File: src/rtl/pwm_cmd_ctrl.sv
// SPI command sequencer for the PWM bank: parses byte frames into
// shadow registers and commits them to the active set on period wrap.
module pwm_cmd_ctrl #(
  parameter int NCH     = 4,
  parameter int CW      = 16,
  parameter int MAX_CMP = 50000,
  parameter int TIMEOUT = 1024
) (
  input  logic              clk,
  input  logic              rst_n,
  input  logic [7:0]        rx_byte,
  input  logic              rx_valid,
  input  logic              cs_n,
  input  logic              period_start,
  output logic [NCH*CW-1:0] cmp_out,
  output logic [NCH-1:0]    ch_en,
  output logic              commit,
  output logic [7:0]        status
);

  localparam int TW = (TIMEOUT > 2) ? $clog2(TIMEOUT) : 1;

  typedef enum logic [1:0] {
    IDLE, GET_HI, GET_LO, GET_MASK
  } state_e;

  state_e                 state_q, state_d;
  logic [1:0]             ch_q, ch_d;
  logic [7:0]             hi_q, hi_d;
  logic [TW-1:0]          tmo_q, tmo_d;
  logic [3:0]             err_q, err_d;
  logic                   ovf_q, ovf_d;
  logic [NCH-1:0][CW-1:0] shd_q, shd_d;
  logic [NCH-1:0][CW-1:0] cmp_q, cmp_d;
  logic [NCH-1:0]         pend_q, pend_d;
  logic [NCH-1:0]         msk_q, msk_d;
  logic                   pmsk_q, pmsk_d;
  logic [NCH-1:0]         en_q, en_d;
  logic                   commit_q, commit_d;

  logic          rx;
  logic          err_inc;
  logic          clr;
  logic [15:0]   raw;
  logic          ovr;
  logic [CW-1:0] clamped;
  logic          ch_ok;
  logic          tmo_hit;

  assign rx      = rx_valid & ~cs_n;
  assign raw     = {hi_q, rx_byte};
  assign ovr     = 32'(raw) > 32'(MAX_CMP);
  assign clamped = ovr ? CW'(MAX_CMP) : CW'(raw);
  assign ch_ok   = 32'(ch_q) < 32'(NCH);
  assign tmo_hit = tmo_q == TW'(TIMEOUT - 1);

  always_comb begin
    state_d  = state_q;
    ch_d     = ch_q;
    hi_d     = hi_q;
    ovf_d    = ovf_q;
    shd_d    = shd_q;
    cmp_d    = cmp_q;
    pend_d   = pend_q;
    msk_d    = msk_q;
    pmsk_d   = pmsk_q;
    en_d     = en_q;
    err_inc  = 1'b0;
    clr      = 1'b0;
    commit_d = period_start & ((|pend_q) | pmsk_q);
    tmo_d    = (state_q == IDLE || rx) ? '0 : tmo_q + 1'b1;

    // Commit reads the old shadows; writes below re-arm pending.
    if (period_start) begin
      for (int i = 0; i < NCH; i++) begin
        if (pend_q[i]) cmp_d[i] = shd_q[i];
      end
      pend_d = '0;
      if (pmsk_q) en_d = msk_q;
      pmsk_d = 1'b0;
    end

    if (state_q == IDLE) begin
      if (rx) begin
        unique case (rx_byte[7:6])
          2'b00: clr = rx_byte[0];
          2'b01: begin
            state_d = GET_HI;
            ch_d    = rx_byte[1:0];
          end
          2'b10: state_d = GET_MASK;
          2'b11: err_inc = 1'b1;
        endcase
      end
    end else if (cs_n) begin
      state_d = IDLE;
      err_inc = 1'b1;
      tmo_d   = '0;
    end else if (rx) begin
      state_d = IDLE;
      unique case (state_q)
        GET_HI: begin
          state_d = GET_LO;
          hi_d    = rx_byte;
        end
        GET_LO: begin
          if (ch_ok) begin
            shd_d[ch_q]  = clamped;
            pend_d[ch_q] = 1'b1;
            if (ovr) ovf_d = 1'b1;
          end else begin
            err_inc = 1'b1;
          end
        end
        default: begin
          msk_d  = rx_byte[NCH-1:0];
          pmsk_d = 1'b1;
        end
      endcase
    end else if (tmo_hit) begin
      state_d = IDLE;
      err_inc = 1'b1;
      tmo_d   = '0;
    end

    err_d = err_q;
    if (clr) begin
      err_d = '0;
      ovf_d = 1'b0;
    end else if (err_inc && err_q != 4'hF) begin
      err_d = err_q + 4'd1;
    end
  end

  always_ff @(posedge clk or negedge rst_n) begin
    if (!rst_n) begin
      state_q  <= IDLE;
      ch_q     <= '0;
      hi_q     <= '0;
      tmo_q    <= '0;
      err_q    <= '0;
      ovf_q    <= 1'b0;
      shd_q    <= '0;
      cmp_q    <= '0;
      pend_q   <= '0;
      msk_q    <= '0;
      pmsk_q   <= 1'b0;
      en_q     <= '0;
      commit_q <= 1'b0;
    end else begin
      state_q  <= state_d;
      ch_q     <= ch_d;
      hi_q     <= hi_d;
      tmo_q    <= tmo_d;
      err_q    <= err_d;
      ovf_q    <= ovf_d;
      shd_q    <= shd_d;
      cmp_q    <= cmp_d;
      pend_q   <= pend_d;
      msk_q    <= msk_d;
      pmsk_q   <= pmsk_d;
      en_q     <= en_d;
      commit_q <= commit_d;
    end
  end

  assign cmp_out = cmp_q;
  assign ch_en   = en_q;
  assign commit  = commit_q;
  assign status  = {state_q != IDLE, (|pend_q) | pmsk_q,
                    ovf_q, 1'b0, err_q};

endmodule
File: config.mk
export PLATFORM = asap7
export DESIGN_NAME = pwm_cmd_ctrl
export DESIGN_NICKNAME = d
export VERILOG_FILES = /design/src/rtl/pwm_cmd_ctrl.sv
export SDC_FILE = /design/constraint.sdc
export NUM_CORES = 1
export LEC_CHECK = 0
export BUFFER_PORTS_ARGS = -buffer_cell BUFx4_ASAP7_75t_R
export CORE_MARGIN = 1.2
export CORE_UTILIZATION = 30
export CORNER = TC
export CTS_BUF_LIST = BUFx8_ASAP7_75t_R BUFx16f_ASAP7_75t_R
export CTS_CLUSTER_DIAMETER = 10
export DETAILED_ROUTE_END_ITERATION = 16
export GPL_TIMING_DRIVEN = 0
export MAX_ROUTING_LAYER = M5
export PLACE_DENSITY_LB_ADDON = 0.12
export SLEW_MARGIN = 10
export SYNTH_ARGS = -nofsm -noshare
export SYNTH_HDL_FRONTEND = slang
export SYNTH_SLANG_ARGS = --single-unit
File: constraint.sdc
# times in ps, capacitances in fF
create_clock -name clk -period 449 [get_ports clk]
set_input_delay 89.8 -clock clk [delete_from_list [all_inputs] [get_ports clk]]
set_output_delay 89.8 -clock clk [all_outputs]
set_load 1 [all_outputs]
== After elaboration in Yosys (flattened, before gate mapping) ==
Index checks and enable logic that the tools add are counted.

* Input port bits: 13
* Word-level logic and storage cells: 111
* Register bits: 169
* Output and inout port bits: 77

* Add/sub/neg operators: 2
* Magnitude comparators: 3
* Mux-type cells: 45
* Reductions and logical operators: 24
* Eq/ne operators: 11
* Bitwise logic cells: 7

{| class="wikitable"
|+ Operators with widths
! cell !! number
|-
| $bwmux 64 || 1
|-
| $mux 10 || 5
|-
| $demux 16 s2 || 1
|-
| $mux 16 || 2
|-
| $mux 4 || 7
|-
| $mux 1 || 21
|-
| $gt 16x16->1 const B || 1
|-
| $mux 2 || 6
|-
| $reduce_and 4->1 || 3
|-
| $add 10x1->10 const B || 1
|-
| $eq 10x10->1 const B || 1
|-
| $reduce_and 2->1 || 5
|-
| $reduce_bool 2->1 || 5
|-
| $eq 2x2->1 const B || 3
|-
| $reduce_and 3->1 || 2
|-
| $reduce_and 5->1 || 1
|-
| $add 4x1->4 const B || 1
|-
| $eq 2x1->1 const B || 2
|-
| $logic_not 2->1 || 2
|-
| $ne 2x2->1 const B || 2
|-
| $ne 4x4->1 const B || 1
|-
| $or 4x4->4 || 1
|-
| $pmux 2 s2 || 1
|-
| $reduce_or 4->1 || 1
|-
| 12 further kinds || 16
|}

== Depth between registers and ports, before layout ==
* Depth in word-level cells: 9
* Gate-level depth with buffers: 8
* Mapped depth without buffers: 6

== Worst setup path after synthesis ==
OpenSTA, ideal clock, no wires.

* Path type: input to register
* Start point: input port rx_byte[1]
* End point: register shd_q[10] (netlist name)
* Setup time: 19.2 ps
* Data arrival time: 309.4 ps
* Data required time: 429.8 ps
* Stages: 7
* Path buffers: 2
* Path slack: 120.4 ps
* Cells stage by stage: OR4x1 -> OR5x1 -> AO32x1 -> BUFx2 -> BUFx2 -> NOR2x1 -> AO21x1

* Longest elaborated chain between the ends: 3

{| class="wikitable"
|+ Ends and longest elaborated chain
! element !! RTL line !! RTL
|-
| start: declaration || 11 || <nowiki>input logic [7:0] rx_byte,</nowiki>
|-
| $gt 16x16->1 || 52 || <nowiki>assign ovr = 32'(raw) > 32'(MAX_CMP);</nowiki>
|-
| $mux 16 || 53 || <nowiki>assign clamped = ovr ? CW'(MAX_CMP) : CW'(raw);</nowiki>
|-
| $bwmux 64 || 108 || <nowiki>shd_d[ch_q] = clamped;</nowiki>
|-
| end signal: assignment || 143 || <nowiki>shd_q <= '0;</nowiki>
|-
| end signal: assignment || 157 || <nowiki>shd_q <= shd_d;</nowiki>
|-
| end: declaration || 33 || <nowiki>logic [NCH-1:0][CW-1:0] shd_q, shd_d;</nowiki>
|}

Every way passes these cells.
A chain may end at the register's enable or synchronous reset.

== Worst setup path in the final report ==
* Start point: register pend_q[3]
* End point: output port status[6]

* Longest elaborated chain between the ends: 2

{| class="wikitable"
|+ Ends and longest elaborated chain
! element !! RTL line !! RTL
|-
| start: declaration || 35 || <nowiki>logic [NCH-1:0] pend_q, pend_d;</nowiki>
|-
| start signal: assignment || 159 || <nowiki>pend_q <= pend_d;</nowiki>
|-
| $reduce_or 4->1 || 170 || <nowiki>assign status = {state_q != IDLE, (|pend_q) | pmsk_q,</nowiki>
|-
| $or 1x1->1 || 170 ||
|-
| end: declaration || 18 || <nowiki>output logic [7:0] status</nowiki>
|}

Every way passes these cells.

==> run_results.csv <==
group,metric,value,unit
cells_and_area,fin_nets,996,
clocking,cts_tree,"built",
setup_path,rrSetupSlack,115,ps
detailed_routing,routedWlPerCell,2.17,um
timing,hold_violations,0,
logic_synthesis,synth.avg_cell_area,0.155,um^2
die,dieWidth,21.5,um
detailed_routing,drt-total-wl,2.47,mm
setup_path,path_buf_inv,3,
cells_and_area,antenna_cells,0,
detailed_routing,vias_per_cell,6.28,
pwr,finalPower,1360,uW
global_route,grtUsageTotal,8.65,%
timing,drv_slew,0,
place,portBuffers,87,
clocking,cts_hold_buf,0,
pwr,irDropWorstVdd,3.70,mV
detailed_routing,vias,7129,
detailed_routing,dr.pass1.iters,3,
setup_path,r2r-end,"err_q[2]$_DFFE_PN0P_",
detailed_routing,dr_wl_m3,1.16,mm
setup_path,crit_chain,"INVx1 > OR5x1 > BUFx2 > BUFx4",
timing,fmax,2660,MHz
detailed_routing,route.m4.wl,148,um
logic_synthesis,syn_area,110,um^2
global_route,grt_pass1_vias,6325,
die,ios,90,
setup_path,r2r_cells,6,
clocking,post_cts_resized,0,
global_route,gr-total-overflow,0,
setup_path,critPathSlowestCell,"DFFASRHQNx1",
timing,tightest_slew,119,ps
job,drv_cap,0,
die,start_util,30.5,%
timing,min_period,376,ps
logic_synthesis,yosysSeqAreaShare,58.3,%
logic_synthesis,synthDistinctLibCells,27,
clocking,clk_pin_slew_worst_paths,16,ps
timing,setup_viol_count_final,0,
clocking,htreeDepth,4,
pwr,powerDensity,9880,nW/um^2
clocking,worstSkewPairLatency,81,ps
hold_path,holdCritPathClass,"input pin to async pin",
detailed_routing,drtIter0Drc,160,
cells_and_area,utilization,38.3,%
setup_path,max_stage_delay,62,ps
setup_path,crit_fanout,9,
logic_synthesis,netlist_instances,707,
clocking,post_cts.repair.setup_buffers,0,
global_route,grt_max_degree,72,
clocking,cts-root-buf,"BUFx8",
die,coreArea,360,um^2
clocking,clock-sinks,169,
pwr,p_leak,0.109,uW
setup_path,worst_setup_path_end_kind,"output port",
setup_path,crit_type,"flip-flop to output port",
die,dieArea,464,um^2
timing,maxSlewHeadroom,62.7,%
clocking,cts_buffer_depth,2,
cells_and_area,final_cell_mix,"DFFASRHQNx1, TIEHIx1, INVx1",
setup_path,crit_family,"buffers and inverters",
detailed_routing,routed.top_layer,"M5",
cells_and_area,num-fill-cells,1851,
detailed_routing,postRouteAntennaNets,0,
setup_path,worstPathRequired,359,ps
die,die_y,21.5,um
clocking,cts_buffers,17,
timing,grt_setup_unrepaired,"false",
setup_path,r2r_start,"tmo_q[0]$_DFF_PN0_",
logic_synthesis,synth_warnings,1,
global_route,grt_pass1_wl,3.77,mm
detailed_routing,post-route-drc-count,0,
cells_and_area,synthToLayoutAreaGrowth,25.5,%
die,rows,70,
place,gp_congestion,0.574,
setup_path,crit_arrival,287,ps
place,dp_hpwl,1.77,mm
cells_and_area,drive_gt1_share,21.8,%
setup_path,start_kind,"flip-flop",
logic_synthesis,ys_seq_elements,169,
timing,clock_skew,7.31,ps
timing,setup_tns,0,ps
outcome,status,"finished clean",
detailed_routing,wl_m2,1.11,mm
timing,final.period_utilization,83.8,%
where the power goes:
group	total [uW]	internal (uW)	switching, uW
logic	299	154	145
clock network	469	277	193
registers	594	524	70.0
Yosys cell counts, drive strengths merged:
cell type  instances  share of area [%]
AND4               2               0.19
OR4                5               0.46
INV              100                4.0
AND3              78                6.2
BUF               40                2.7
TIELO              1              0.040
DFFASRHQN        169                 58
NAND2             43                3.4
AND2              12               0.96
NOR2              56                4.5
AO22               1               0.12
OA211              3               0.32
TIEHI              1              0.040
OR5                6               0.64
AOI211             1               0.16
OAI21             11                1.2
AO21              45                3.6
OA21              32                3.0
OR2                9               0.72
OR3               14                1.1
XOR2               1               0.15
XNOR2              1               0.15
AO32               1               0.11
AOI21             75                8.0
cells by family (layout without fill, tap and decap cells):
kind of cell / count (synthesis) / in the layout / synth area share [%]
buf+inv: 140 / 260 / 6.73
flops: 169 / 169 / 58.3
xor+xnor: 2 / 2 / 0.292
compound gates: 169 / 169 / 16.4
simple gates: 225 / 225 / 18.2
other cells: 2 / 170 / 0.0796
cell type report:
type                    instances  area [um^2]  share of cell area (%)
clock buffers                  19         5.66                    4.10
well taps                     140         4.08                    2.96
inverters                     100         4.39                    3.18
plain buffers                  40         3.00                    2.18
multi-input cells             396         38.3                    27.8
tie cells                     170         7.44                    5.39
flip-flops and latches        169         64.1                    46.5
clock inverters                12         1.14                   0.825
repair buffers                 89         9.80                    7.11
flip-flops by register name, indices dropped and copies added (netlist names):
signal and flops:
msk_q 4, pend_q 4, ch_en 4, commit 1
state_q 2, err_q 4, ch_q 2, ovf_q 1
hi_q 8, cmp_out 64, shd_q 64, tmo_q 10
pmsk_q 1
routing by layer:
layer | track usage (%) | vias up
M7 | - | -
M6 | - | 0
M5 | 1.44 | 0
M4 | 2.25 | 58
M3 | 12.4 | 285
M2 | 16.6 | 4115
M1 | - | 2671
worst max path at each step:
stage               cells past startpoint                     to                start
finish                                  4              status[6]  pend_q[3]$_DFF_PN0_
global route                            4              status[6]  pend_q[3]$_DFF_PN0_
CTS                                     4              status[6]  pend_q[3]$_DFF_PN0_
detailed placement                      8  shd_q[55]$_DFFE_PN0P_           rx_byte[1]
global placement                        8   shd_q[7]$_DFFE_PN0P_           rx_byte[1]
floorplan                               7  shd_q[10]$_DFFE_PN0P_           rx_byte[1]
stage by stage:
stage               cell area [um^2]  setup WS, ps  hold slack [ps]  cells
floorplan                        117           120             55.1    875
global placement                 130          50.3             56.7   1102
detailed placement               131          50.0             57.1   1104
CTS                              138          72.3             8.40   1135
global route                     138          62.6             8.79   1135
finish                           138          72.6             9.14   1135
Power figures use the tool's default switching activity.
